===== src/rtl/instr_encoder_loader.sv =====
// Symbolic-instruction encoder and instruction-memory loader.
// Encodes mnemonic + fields into 32-bit MIPS words, writes them to sequential
// imem addresses and holds the core in reset (cpu_run=0) until loading completes.
//
// state  | meaning
// -------+---------------------------------------------------------------
// IDLE   | after reset, waiting for start
// LOAD   | accepting instructions, one write per accepted legal instruction
// DONE   | last instruction written, core released (cpu_run=1)
// ERR    | illegal op or overflow seen, core held, errors sticky until start
module instr_encoder_loader #(
    parameter int ADDR_W    = 6,
    parameter int BASE_ADDR = 0
) (
    input  logic              clk,
    input  logic              reset_n,
    input  logic              start,
    input  logic              in_valid,
    output logic              in_ready,
    input  logic [3:0]        in_op,
    input  logic [4:0]        in_rs,
    input  logic [4:0]        in_rt,
    input  logic [4:0]        in_rd,
    input  logic [25:0]       in_imm,
    input  logic              in_last,
    output logic              imem_we,
    output logic [ADDR_W-1:0] imem_addr,
    output logic [31:0]       imem_wdata,
    output logic [ADDR_W:0]   count,
    output logic              cpu_run,
    output logic              err_illegal,
    output logic              err_full
);

    localparam logic [ADDR_W-1:0] BASE     = BASE_ADDR[ADDR_W-1:0];
    localparam logic [ADDR_W:0]   CAPACITY = {1'b1, {ADDR_W{1'b0}}};
    localparam logic [ADDR_W:0]   ONE      = {{ADDR_W{1'b0}}, 1'b1};

    localparam logic [3:0] OP_ADD  = 4'd0;
    localparam logic [3:0] OP_SUB  = 4'd1;
    localparam logic [3:0] OP_AND  = 4'd2;
    localparam logic [3:0] OP_OR   = 4'd3;
    localparam logic [3:0] OP_SLT  = 4'd4;
    localparam logic [3:0] OP_JR   = 4'd5;
    localparam logic [3:0] OP_LW   = 4'd6;
    localparam logic [3:0] OP_SW   = 4'd7;
    localparam logic [3:0] OP_BEQ  = 4'd8;
    localparam logic [3:0] OP_ADDI = 4'd9;
    localparam logic [3:0] OP_ORI  = 4'd10;
    localparam logic [3:0] OP_LUI  = 4'd11;
    localparam logic [3:0] OP_J    = 4'd12;
    localparam logic [3:0] OP_JAL  = 4'd13;

    typedef enum logic [1:0] {
        S_IDLE = 2'd0,
        S_LOAD = 2'd1,
        S_DONE = 2'd2,
        S_ERR  = 2'd3
    } state_t;

    state_t      state;
    state_t      state_nxt;
    logic        pend_last;
    logic        full;
    logic        can_accept;
    logic        xfer;
    logic        load_enter;
    logic        set_illegal;
    logic        set_full;
    logic [31:0] enc_word;
    logic        enc_legal;

    assign full       = (count == CAPACITY);
    // No new instruction once memory is full or the final one is still in flight.
    assign can_accept = !full && !pend_last;
    assign xfer       = in_valid && in_ready;

    // Encode the presented fields into a MIPS word; imm bits are placed raw.
    always_comb begin
        enc_word  = 32'h0000_0000;
        enc_legal = 1'b1;
        case (in_op)
            OP_ADD:  enc_word = {6'b000000, in_rs, in_rt, in_rd, 5'b00000, 6'b100000};
            OP_SUB:  enc_word = {6'b000000, in_rs, in_rt, in_rd, 5'b00000, 6'b100010};
            OP_AND:  enc_word = {6'b000000, in_rs, in_rt, in_rd, 5'b00000, 6'b100100};
            OP_OR:   enc_word = {6'b000000, in_rs, in_rt, in_rd, 5'b00000, 6'b100101};
            OP_SLT:  enc_word = {6'b000000, in_rs, in_rt, in_rd, 5'b00000, 6'b101010};
            OP_JR:   enc_word = {6'b000000, in_rs, 15'b0, 6'b001000};
            OP_LW:   enc_word = {6'b100011, in_rs, in_rt, in_imm[15:0]};
            OP_SW:   enc_word = {6'b101011, in_rs, in_rt, in_imm[15:0]};
            OP_BEQ:  enc_word = {6'b000100, in_rs, in_rt, in_imm[15:0]};
            OP_ADDI: enc_word = {6'b001000, in_rs, in_rt, in_imm[15:0]};
            OP_ORI:  enc_word = {6'b001101, in_rs, in_rt, in_imm[15:0]};
            OP_LUI:  enc_word = {6'b001111, 5'b00000, in_rt, in_imm[15:0]};
            OP_J:    enc_word = {6'b000010, in_imm};
            OP_JAL:  enc_word = {6'b000011, in_imm};
            default: enc_legal = 1'b0;
        endcase
    end

    // State register.
    always_ff @(posedge clk or negedge reset_n) begin
        if (!reset_n) begin
            state <= S_IDLE;
        end else begin
            state <= state_nxt;
        end
    end

    // Next-state decode, handshake ready and error/entry strobes.
    always_comb begin
        state_nxt   = state;
        in_ready    = 1'b0;
        load_enter  = 1'b0;
        set_illegal = 1'b0;
        set_full    = 1'b0;
        case (state)
            S_IDLE, S_DONE, S_ERR: begin
                if (start) begin
                    state_nxt  = S_LOAD;
                    load_enter = 1'b1;
                end
            end
            S_LOAD: begin
                in_ready = can_accept;
                if (pend_last) begin
                    // Final write is on imem this cycle; release the core next.
                    state_nxt = S_DONE;
                end else if (in_valid && can_accept && !enc_legal) begin
                    set_illegal = 1'b1;
                    state_nxt   = S_ERR;
                end else if (in_valid && full) begin
                    set_full  = 1'b1;
                    state_nxt = S_ERR;
                end
            end
            default: state_nxt = S_IDLE;
        endcase
    end

    // Write pipeline, word counter, core-release flag and sticky errors.
    always_ff @(posedge clk or negedge reset_n) begin
        if (!reset_n) begin
            imem_we     <= 1'b0;
            imem_addr   <= BASE;
            imem_wdata  <= 32'h0000_0000;
            count       <= '0;
            cpu_run     <= 1'b0;
            err_illegal <= 1'b0;
            err_full    <= 1'b0;
            pend_last   <= 1'b0;
        end else begin
            imem_we <= 1'b0;
            if (load_enter) begin
                imem_addr   <= BASE;
                count       <= '0;
                cpu_run     <= 1'b0;
                err_illegal <= 1'b0;
                err_full    <= 1'b0;
                pend_last   <= 1'b0;
            end else begin
                if (xfer && enc_legal) begin
                    imem_we    <= 1'b1;
                    imem_addr  <= BASE + count[ADDR_W-1:0];
                    imem_wdata <= enc_word;
                    count      <= count + ONE;
                    pend_last  <= in_last;
                end
                if (state == S_LOAD && pend_last) begin
                    pend_last <= 1'b0;
                    cpu_run   <= 1'b1;
                end
                if (set_illegal) begin
                    err_illegal <= 1'b1;
                end
                if (set_full) begin
                    err_full <= 1'b1;
                end
            end
        end
    end

endmodule

===== config.mk =====
export PLATFORM = asap7
export DESIGN_NAME = instr_encoder_loader
export DESIGN_NICKNAME = d
export VERILOG_FILES = /design/src/rtl/instr_encoder_loader.sv
export SDC_FILE = /design/constraint.sdc
export NUM_CORES = 1
export LEC_CHECK = 0
export BUFFER_PORTS_ARGS = -buffer_cell BUFx3_ASAP7_75t_R
export CORE_ASPECT_RATIO = 0.5
export CORE_MARGIN = 1
export CORE_UTILIZATION = 53
export CORNER = TC
export DETAILED_ROUTE_END_ITERATION = 8
export HOLD_SLACK_MARGIN = 12.0
export PLACE_DENSITY_LB_ADDON = 0.2
export SYNTH_ARGS = -nofsm -noshare
export SYNTH_HDL_FRONTEND = slang
export SYNTH_SLANG_ARGS = --single-unit

===== constraint.sdc =====
# times in ps, capacitances in fF
create_clock -name clk -period 300 [get_ports clk]
set_clock_uncertainty 15 [all_clocks]
set_input_delay 30 -clock clk [delete_from_list [all_inputs] [get_ports clk]]
set_output_delay 30 -clock clk [all_outputs]
set_load 0.5 [all_outputs]

# --- Word-level counts from Yosys, hierarchy flattened ---
# Index checks and enable logic that the tools add are counted.
totals:
  in_bits: 50
  register_bits: 52
  wordCells: 83
  out_inout_bits: 50
op_classes:
  add_sub_neg: 1
  n_eq_ne: 19
  reduce_logical: 21
  muxes: 32
  n_bitwise: 1
op_table:
  columns: ["operator", "count"]
  rows:
  - ["case mux 32 bit (14 select lines)", 1]
  - ["== test 4 bit, second input constant", 6]
  - ["two-way mux 1 bit", 22]
  - ["== test 4 x 3 -> 1 bit, second input constant", 4]
  - ["two-way mux 7 bit", 2]
  - ["OR reduction 14 bit", 1]
  - ["two-way mux 6 bit", 2]
  - ["== test 4 x 2 -> 1 bit, second input constant", 2]
  - ["two-way mux 2 bit", 4]
  - ["nonzero test 2 bit", 4]
  - ["adder 7 x 1 -> 7 bit, second input constant", 1]
  - ["== test 7 bit, second input constant", 1]
  - ["logical AND 1 bit", 7]
  - ["== test 2 bit, second input constant", 2]
  - ["== test 4 x 1 -> 1 bit, second input constant", 1]
  - ["logical NOT 4 bit", 1]
  - ["inequality test 4 bit, second input constant", 1]
  - ["case mux 2 bit (2 select lines)", 1]
  - ["AND reduction 2 bit", 2]
  - ["logical NOT 1 bit", 3]
  - ["nonzero test 3 bit", 1]
  - ["OR reduction 3 bit", 1]
  - ["== test 2 x 1 -> 1 bit, second input constant", 1]
  - ["logical NOT 2 bit", 1]
  - ["2 further kinds", 2]

# --- Logic depth before layout (Yosys ltp) ---
# Gate-level depths: netlist (run 1).
depth:
  depth_word: 10
  depth_mapped: 7
  depth_no_buf: 5

# --- Least setup slack after synthesis (run 1) ---
# OpenSTA, ideal clock, no wires.
synth_path:
  path_type: "reg-to-reg"
  startpoint: "reg count[0]"
  endpoint: "reg imem_wdata[11]"
  period_less_slack_ps: 280.9
  path_buffers: 2
  stages_incl_launch_ff: 7
  setup_time_ps: 18.8
  path_slack_ps: 19.1
  required_time_ps: 266.2
  arrival_time_ps: 247.1
  path_cell_list: "DFFASRHQNx1 BUFx3 NAND3x1 OR5x2 NAND2x2 BUFx3 OA21x2"
synth_between:
  elab_chain_cells: 7
synth_rtl:
  columns: ["item", "line", "rtl"]
  rows:
  - ["from (decl)", "29", "output logic [ADDR_W:0] count,"]
  - ["from (signal assigned)", "166", "count <= count + ONE;"]
  - ["== test 7 bit", "73", "assign full = (count == CAPACITY);"]
  - ["logical NOT 1 bit", "75", "assign can_accept = !full && !pend_last;"]
  - ["logical AND 1 bit", "75", null]
  - ["two-way mux 1 bit", "117", "case (state)"]
  - ["logical AND 1 bit", "76", "assign xfer = in_valid && in_ready;"]
  - ["logical AND 1 bit", "162", "if (xfer && enc_legal) begin"]
  - ["AND reduction 2 bit (no source line)", null, null]
  - ["to (signal assigned)", "165", "imem_wdata <= enc_word;"]
  - ["to (decl)", "28", "output logic [31:0] imem_wdata,"]
# Every way passes these cells.
# A chain may end at the register's enable or synchronous reset.

# --- Final worst setup path (run 1) ---
layout_path:
  startpoint: "reg count[4]"
  endpoint: "out in_ready"
layout_between:
  elab_chain_cells: 4
layout_rtl:
  columns: ["item", "line", "rtl"]
  rows:
  - ["== test 7 bit", "73", null]
  - ["logical NOT 1 bit", "75", null]
  - ["logical AND 1 bit", "75", null]
  - ["two-way mux 1 bit", "117", null]
  - ["to (decl)", "19", "output logic in_ready,"]
# Every way passes these cells.

==> results.py, run 1 <==
metrics = {
    "cts": {
        "cts_tree": "done",
        "worstSkewPairLatency_ps": 59,
        "h-tree-depth": 2,
        "path_clk_slew_ps": 28,
        "clock_path_buffers": 2,
        "cts.sinks": 51,
        "cts_made_buffers": 5,
        "clock-root-buffer": "BUFx4",
    },
    "logic_synthesis": {
        "ys_types": 37,
        "ys.flop_type": "DFFASRHQNx1",
        "ys_ff_latch": 51,
        "synth_area_per_cell_um2": 0.139,
        "async_flop_share_pct": 100,
        "synth_area_um2": 43.1,
        "synthCells": 310,
        "synth-seq-area-share_pct": 44.8,
        "yosysWarnings": 1,
    },
    "setup_path": {
        "start_kind": "register",
        "endpoint_kind": "output port",
        "required_ps": 255,
        "crit_type": "reg2out",
        "arrival_ps": 259,
        "critPathMaxFanout": 3,
    },
    "detailed_routing": {
        "drt-pass1-iter-count": 4,
        "wirelength_um": 1170,
        "via_count": 4134,
        "wl_per_cell_um": 1.93,
        "drtIter0Drc": 79,
        "via_per_inst": 6.80,
        "drc": 0,
        "drtAntennaViolNets": 0,
    },
    "final_layout": {
        "nets": 611,
        "layout_commonest_cell": "BUFx3",
        "layout-drive-gt1-share_pct": 51.2,
        "fillCellCount": 373,
        "areaGrowthSynthToFinish_pct": 48.2,
        "design_area_um2": 63.9,
        "multi_input_area_um2": 19.0,
        "seq_area_um2": 19.3,
        "final_cell_mix": "BUFx3, BUFx2, INVx1, DFFASRHQNx1, TIEHIx1",
        "antennaDiodeCount": 0,
        "utilization_pct": 81.1,
        "finalNonFillerCells": 608,
    },
    "die": {
        "io_pins": 100,
        "die-area_um2": 124,
        "dieHeight_um": 8.38,
        "rows": 23,
        "start_util_pct": 54.7,
        "core-area_um2": 78.8,
        "fp.dieW_um": 14.8,
    },
    "pwr": {
        "ir_drop_uv": 7350,
        "combPwrFrac_pct": 55.4,
        "p_seq_share_pct": 32.9,
        "p_sw_mw": 0.338,
        "switching_share_pct": 33.3,
        "total_power_mw": 1.01,
        "power_density_mw_per_mm2": 15900,
        "power_frac_clock_pct": 11.7,
        "leakagePower_nw": 51.3,
        "intPower_mw": 0.677,
    },
    "status": {
        "status": "finished, violations left",
        "failed_checks": "negative setup slack",
    },
    "sta": {
        "fmax_ghz": 3.29,
        "slew_viol_final": 0,
        "finalHoldViolCount": 0,
        "tns_ps": -3.91,
        "setup_ws_ps": -3.91,
        "worstMarginPinSlew_ps": 225,
        "fin_crit_ps": 304,
        "rsz0062_at_grt": "yes",
        "fin_crit_sh_pct": 101,
        "setup_violations": 1,
        "fin_hold_ws_ps": 13.4,
        "slew_headroom_pct": 29.8,
    },
    "placed_design": {
        "dpl_cell_area_um2": 54.9,
        "dp.cells": 496,
        "gp_congestion": 0.534,
        "place_ws_ps": 14.5,
        "portBuffers": 98,
        "hpwl_um": 761,
    },
    "global_route": {
        "grt_max_degree": 52,
        "grt_pass1_wl_um": 1780,
        "first_global_vias": 3904,
        "grtUsageTotal_pct": 11.4,
        "grt-ovfl-total": 0,
    },
    "run": {
        "max_cap_violations": 0,
    },
    "worst_hold_path": {
        "hp-class": "in2reg",
    },
}
[registers in the layout (all words and copies together) (netlist names)]
name	cells
state	2
err_full	1
cpu_run	1
imem_addr	6
err_illegal	1
count	7
imem_wdata	31
imem_we	1
pend_last	1
[what timing repair did]
action / CTS / global route
pin swaps: 3 / 1
endpoints found under the setup margin: 1 / 31
resized for setup: 2 / 2
setup buffers: 5 / 8
hold buffers: 90 / 0
endpoints found under the hold margin: 89 / 0
gates cloned: 1 / 1
[cells by family after synthesis]
group,Yosys count,share of synthesized area (%)
other cells,2,0.203
buf+inv,84,11.0
flops,51,44.8
xor+xnor,3,1.12
compound gates,112,29.7
simple gates,58,13.2
[worst paths after layout]
| path | start | end | slack, ps | cells past startpoint |
|---|---|---|---|---|
| worst max register to register | count[4]$_DFFE_PN0P_ | imem_wdata[2]$_DFFE_PN0P_ | 3 | 8 |
| min in group asynchronous | reset_n | imem_addr[4]$_DFFE_PN0P_ | 24 | 3 |
| max in group asynchronous | reset_n | imem_wdata[16]$_DFFE_PN0P_ | 196 | 3 |
| worst max-delay path | count[4]$_DFFE_PN0P_ | in_ready | -4 | 5 |
| worst min-delay path | in_rd[4] | imem_wdata[15]$_DFFE_PN0P_ | 13 | 4 |
| worst min register to register | cpu_run$_DFFE_PN0P_ | cpu_run$_DFFE_PN0P_ | 45 | 1 |
[cells in the mapped netlist, types with 2 or more instances]
library cell,count,share of area [%]
AND3x1,14,2.8
AO32x1,10,2.7
OR4x1,6,1.4
NAND3x1,2,0.74
NAND2x1,4,0.81
AND5x1,3,0.81
INVx2,2,0.27
AO21x2,8,1.9
OA21x2,26,6.2
DFFASRHQNx1,51,45
AO21x1,33,6.7
INVx1,55,5.6
AO22x1,6,1.8
AND4x1,12,2.8
OR3x1,3,0.61
AOI21x1,2,0.54
OAI21x1,8,2.2
XOR2x2,2,0.74
BUFx3,7,1.4
OA211x2,2,0.54
AND2x2,6,1.2
OA31x2,7,3.6
NOR2x1,5,1.0
AO221x1,7,2.4
BUFx2,17,2.9
[power by group through the flow]
stage,clock network [mW],logic [mW],registers [mW]
floorplan,0,0.340,0.334
global placement,0,0.506,0.338
detailed placement,0,0.515,0.340
CTS,0.118,0.541,0.334
global route,0.124,0.583,0.338
finish,0.119,0.562,0.334
[layer usage]
layer | share of wire (%) | track usage [%] | wire, um | vias to the layer above
M1 | - | - | - | 1524
M2 | 30 | 23.6 | 347 | 2140
M3 | 52 | 24.3 | 608 | 394
M4 | 14 | 4.30 | 166 | 76
M5 | 4.4 | 3.48 | 52 | 0
M6 | 0 | 0.0518 | 0 | 0
M7 | 0 | 0.197 | 0 | -
[layout make-up]
cell class / count / area share, %
timing repair buffer: 220 / 28.8
multi-input combinational: 173 / 29.7
sequential: 51 / 30.3
clock buffer: 8 / 1.46
inverter: 58 / 4.09
tap: 46 / 2.10
tie: 52 / 3.56
[critical path, cell delays in order (launching register included)]
cell	delay (ps)
DFFASRHQNx1	67
INVx2	11
OR5x2	65
BUFx12f	23
AND3x1	15
BUFx3	17
Power figures use the tool's default switching activity.
==> run 2, diff against run 1 <==
- clock period: 300 -> 342 ps (I/O delays scaled with it)
==> run 2 against run 1 <==
  * Register-to-register slack better by 6 ps
  * Non-clock buffer count fell by 39
  * Design area decreased by 5.1%
  * Highest routed layer unchanged
  * Die area stayed put
  * Global-route usage decreased by 0.78 points
  * Count of clock-buffer cells in the layout stayed put
  * Via count fell by 6.3%
  * Flip-flop and latch count stayed put
  * Core utilization fell by 4.2 points
  * The run now ends clean
  * Power decreased by 15%
  * First-iteration DRC count decreased by 7.6%
  * Worst hold slack better by 0.98 ps
==> results.py, run 2 (synthesized netlist as in run 1, its figures left out) <==
metrics = {
    "setup_path": {
        "worst_path_largest_cell_delay_ps": 78,
        "crit_chain": "AND2x2 -> AND4x1 -> NAND2x2 -> BUFx6f -> OA31x2 -> BUFx2",
        "endpoint_kind": "register",
        "crit_type": "reg2reg",
        "arrival_ps": 360,
        "cp_top_family": "simple AND/OR/NAND/NOR gates",
        "critPathMaxFanout": 15,
        "rrSetupSlack_ps": 9,
        "required_ps": 369,
        "slowest_stage": "DFFASRHQNx1",
        "start_kind": "register",
        "crit_buf_inv": 2,
    },
    "sta": {
        "fin_crit_ps": 333,
        "slew_viol_final": 0,
        "tns_ps": 0,
        "rsz0062_at_grt": "no",
        "worstMarginPinSlew_ps": 234,
        "setup_violations": 0,
        "fmax_ghz": 3.00,
        "finalHoldViolCount": 0,
        "fin_crit_sh_pct": 97.4,
        "slew_headroom_pct": 26.9,
    },
    "final_layout": {
        "largest_register_ffs": 31,
        "nets": 572,
        "antennaDiodeCount": 0,
        "layout_commonest_cell": "BUFx3",
        "final_cell_mix": "BUFx3, BUFx2, INVx1, DFFASRHQNx1, TIEHIx1",
        "layout-drive-gt1-share_pct": 47.6,
        "design_area_um2": 60.6,
        "reg_top3": "imem_wdata (31), count (7), imem_addr (6)",
        "seq_area_um2": 19.3,
        "fillCellCount": 385,
        "areaGrowthSynthToFinish_pct": 40.5,
        "multi_input_area_um2": 19.0,
        "regMostFlops": "imem_wdata",
    },
    "cts": {
        "path_clk_slew_ps": 28,
        "h-tree-depth": 2,
        "cts_tree": "done",
        "cts_made_buffers": 5,
        "worstSkewPairLatency_ps": 59,
        "cts.sinks": 51,
        "clock_path_buffers": 2,
        "clock-root-buffer": "BUFx4",
    },
    "die": {
        "dieHeight_um": 8.38,
        "fp.dieW_um": 14.8,
        "die-area_um2": 124,
        "io_pins": 100,
        "core-area_um2": 78.8,
        "start_util_pct": 54.7,
        "rows": 23,
    },
    "detailed_routing": {
        "via_count": 3873,
        "via_per_inst": 6.81,
        "drtIter0Drc": 73,
        "drt-pass1-iter-count": 4,
        "drtAntennaViolNets": 0,
        "wirelength_um": 1080,
        "wl_per_cell_um": 1.90,
        "drc": 0,
    },
    "placed_design": {
        "dpl_cell_area_um2": 54.3,
        "gp_congestion": 0.549,
        "hpwl_um": 718,
        "portBuffers": 98,
    },
    "status": {
        "status": "completed",
    },
    "global_route": {
        "grtUsageTotal_pct": 10.6,
        "grt_max_degree": 52,
        "grt_pass1_wl_um": 1670,
        "grt-ovfl-total": 0,
        "first_global_vias": 3605,
    },
    "pwr": {
        "ir_drop_uv": 6840,
        "power_density_mw_per_mm2": 14300,
        "leakagePower_nw": 46.6,
    },
    "worst_hold_path": {
        "hp-class": "in2reg",
    },
    "run": {
        "max_cap_violations": 0,
    },
}
==> run 2: cell types whose count changed in the layout (fill, tap and decap cells not counted) <==
| cell | before | now |
|---|---|---|
| BUFx10 | 0 | 1 |
| BUFx12f | 2 | 1 |
| BUFx2 | 91 | 70 |
| BUFx3 | 125 | 108 |
| BUFx6f | 2 | 3 |
| BUFx8 | 2 | 0 |
==> run 2: worst reg2reg max path, stage by stage (launching register included) <==
cell,delay [ps]
DFFASRHQNx1,78
AND2x2,35
AND4x1,46
NAND2x2,53
BUFx6f,37
OA31x2,35
BUFx2,18
==> run 2: area by class of cell <==
class / instances / share of cell area [%]
clock buffers: 8 / 1.42
inverters: 58 / 4.31
multi-input cells: 173 / 31.3
flip-flops and latches: 51 / 31.9
well taps: 46 / 2.21
tie cells: 52 / 3.75
repair buffers: 181 / 25.1
==> run 2: path summary, 6_finish.rpt <==
path                                                   end                      start  depth (start not counted)
worst max-delay path            imem_wdata[16]$_DFFE_PN0P_      pend_last$_DFFE_PN0P_                          6
worst min-delay path            imem_wdata[16]$_DFFE_PN0P_                 in_imm[16]                          4
worst max register to register  imem_wdata[16]$_DFFE_PN0P_      pend_last$_DFFE_PN0P_                          6
worst min register to register   imem_wdata[2]$_DFFE_PN0P_  imem_wdata[2]$_DFFE_PN0P_                          1
max in group asynchronous       imem_wdata[17]$_DFFE_PN0P_                    reset_n                          3
min in group asynchronous                imem_we$_DFF_PN0_                    reset_n                          3
==> run 2: power breakdown <==
group          internal, mW  switching [mW]
logic                 0.269           0.204
clock network        0.0446          0.0544
registers             0.263          0.0306
==> run 2: what timing repair did <==
action / 4_1_cts / 5_1_grt
pin swaps: 0 / 2
resized for setup: 4 / 2
hold buffers: 64 / 4
hold endpoints to repair: 89 / 4
setup buffers: 1 / 1
setup endpoints to repair: 1 / 1
cloned: 0 / 1
==> run 2: metrics by stage <==
stage	util [%]	worst slack, ps	power (mW)	cells	hold slack, ps
detailed placement	68.9	33.0	0.741	490	42.9
CTS	76.1	5.06	0.862	563	12.1
global route	76.9	4.09	0.896	569	12.5
floorplan	-	61.1	0.590	360	-1.96
global placement	68.9	37.9	0.735	490	42.2
finish	76.9	8.89	0.865	569	14.4
==> run 2: metal layers <==
layer  up-vias  GRT usage [%]  wire length [um]
M2        2061           22.8               355
M5           0           4.12                68
M6           0              0                 0
M1        1446              -                 -
M3         295           21.8               538
M4          71           3.49               120
M7           -              0                 0
==> run 3, diff against run 2 <==
- CTS_CLUSTER_SIZE: default -> 12
- REMOVE_ABC_BUFFERS: default -> 1
==> run 3 against run 2 <==
  * Routed wire length down 1.4%
  * Sequential power barely moved
  * Fmax is 0.67% lower
  * Count of clock-buffer cells in the layout is 3 lower
  * Sequential share of layout area up 0.26 points
  * First-iteration DRC count rose by 77%
  * Global-route usage shrank 0.097 points
==> results.py, run 3 (synthesized netlist as in run 1, its figures left out) <==
metrics = {
    "detailed_routing": {
        "drc": 0,
        "via_count": 3941,
        "wl_per_cell_um": 1.88,
        "via_per_inst": 6.95,
        "drt-pass1-iter-count": 4,
        "wl_m2_um": 331,
        "wl_m3_um": 516,
        "wirelength_um": 1070,
        "route.m4.wl_um": 153,
        "drtIter0Drc": 129,
        "drtAntennaViolNets": 0,
    },
    "pwr": {
        "leakagePower_nw": 45.6,
        "combPwrFrac_pct": 55.1,
        "p_seq_share_pct": 34.6,
        "power_frac_clock_pct": 10.3,
        "ir_drop_uv": 6820,
        "p_sw_mw": 0.290,
        "switching_share_pct": 34.3,
        "power_density_mw_per_mm2": 14100,
        "intPower_mw": 0.556,
    },
    "placed_design": {
        "dp.cells": 490,
        "dpl_cell_area_um2": 54.2,
        "hpwl_um": 723,
        "gp_congestion": 0.589,
        "portBuffers": 98,
        "place_ws_ps": 27.5,
    },
    "die": {
        "io_pins": 100,
        "start_util_pct": 54.7,
        "fp.dieW_um": 14.8,
        "dieHeight_um": 8.38,
        "die-area_um2": 124,
        "rows": 23,
        "core-area_um2": 78.8,
    },
    "final_layout": {
        "final_cell_mix": "BUFx3, BUFx2, INVx1, DFFASRHQNx1, TIEHIx1",
        "antennaDiodeCount": 0,
        "layout-drive-gt1-share_pct": 47.4,
        "finalNonFillerCells": 567,
        "reg_top3": "imem_wdata (31), count (7), imem_addr (6)",
        "largest_register_ffs": 31,
        "regMostFlops": "imem_wdata",
        "nets": 571,
        "areaGrowthSynthToFinish_pct": 39.4,
        "utilization_pct": 76.3,
        "design_area_um2": 60.1,
        "layout_commonest_cell": "BUFx3",
    },
    "sta": {
        "fin_crit_ps": 335,
        "fmax_ghz": 2.98,
        "slew_viol_final": 0,
        "fin_crit_sh_pct": 98.1,
        "finalHoldViolCount": 0,
        "setup_violations": 0,
        "worstMarginPinSlew_ps": 235,
        "setup_ws_ps": 6.62,
        "slew_headroom_pct": 26.5,
    },
    "setup_path": {
        "arrival_ps": 363,
        "required_ps": 370,
        "endpoint_kind": "register",
        "critPathMaxFanout": 31,
        "start_kind": "register",
        "crit_type": "reg2reg",
    },
    "cts": {
        "cts.sinks": 51,
        "clock-root-buffer": "BUFx4",
        "cts_made_buffers": 5,
        "h-tree-depth": 2,
        "worstSkewPairLatency_ps": 60,
        "path_clk_slew_ps": 30,
        "cts_tree": "done",
        "clock_path_buffers": 2,
    },
    "worst_hold_path": {
        "hp-class": "in2reg",
    },
    "global_route": {
        "first_global_vias": 3658,
        "grt_pass1_wl_um": 1670,
        "grt-ovfl-total": 0,
        "grt_max_degree": 52,
        "grtUsageTotal_pct": 10.5,
    },
    "run": {
        "max_cap_violations": 0,
    },
    "status": {
        "status": "completed",
    },
}
[run 3: cell types whose count changed in the layout (fill, tap and decap cells not counted), sizes merged]
cell / before / now
BUF: 189 / 185
INV: 58 / 60
[run 3: cell type report]
cell class	instances	area [um^2]
tie	52	2.27
clock inverter	2	0.160
multi-input combinational	173	19.0
sequential	51	19.3
timing repair buffer	180	14.9
fill	341	18.7
inverter	58	2.61
tap	46	1.34
clock buffer	5	0.510
[run 3: worst max-delay path, cell delays in order, from the launching register on]
cell	delay [ps]
DFFASRHQNx1	69
NAND3x1	14
OR5x2	68
NAND2x2	65
OA31x2	57
BUFx2	18
[run 3: stage by stage]
step / TNS [ps] / hold slack, ps / power, mW
finish: 0 / 12.4 / 0.846
global route: -0.0346 / 12.1 / 0.874
CTS: 0 / 12.5 / 0.844
detailed placement: 0 / 43.1 / 0.736
global placement: 0 / 41.5 / 0.728
floorplan: -2630 / -1.96 / 0.564
[run 3: final timing paths]
kind | from | end | slack (ps) | cells past startpoint
min in group asynchronous | reset_n | imem_addr[3]$_DFFE_PN0P_ | 27 | 3
max reg2reg | count[2]$_DFFE_PN0P_ | imem_wdata[17]$_DFFE_PN0P_ | 7 | 5
max in group asynchronous | reset_n | imem_wdata[15]$_DFFE_PN0P_ | 233 | 3
min reg2reg | cpu_run$_DFFE_PN0P_ | cpu_run$_DFFE_PN0P_ | 42 | 1
max | count[2]$_DFFE_PN0P_ | imem_wdata[17]$_DFFE_PN0P_ | 7 | 5
min | start | imem_addr[0]$_DFFE_PN0P_ | 12 | 4
[run 3: power groups by stage]
stage	Clock (mW)	Combinational, mW	Sequential, mW
after global routing	0.0913	0.487	0.296
after floorplan	0	0.262	0.302
after CTS	0.0869	0.464	0.293
after global placement	0	0.431	0.297
after detailed placement	0	0.438	0.298
final	0.0871	0.466	0.293
[run 3: repair_timing]
| action | CTS | global route |
|---|---|---|
| setup buffers | 1 | 0 |
| endpoints found under the hold margin | 88 | 2 |
| gates cloned | 0 | 0 |
| hold buffers | 67 | 2 |
| setup endpoints to repair | 1 | 1 |
| gates resized for setup | 4 | 2 |
[run 3: routing by layer]
metal / vias up / track usage (%) / share of wire [%]
M4: 71 / 3.20 / 14
M2: 2042 / 23.0 / 31
M1: 1443 / - / -
M6: 0 / 0 / 0
M5: 0 / 4.05 / 6.2
M3: 385 / 21.5 / 48
M7: - / 0 / 0
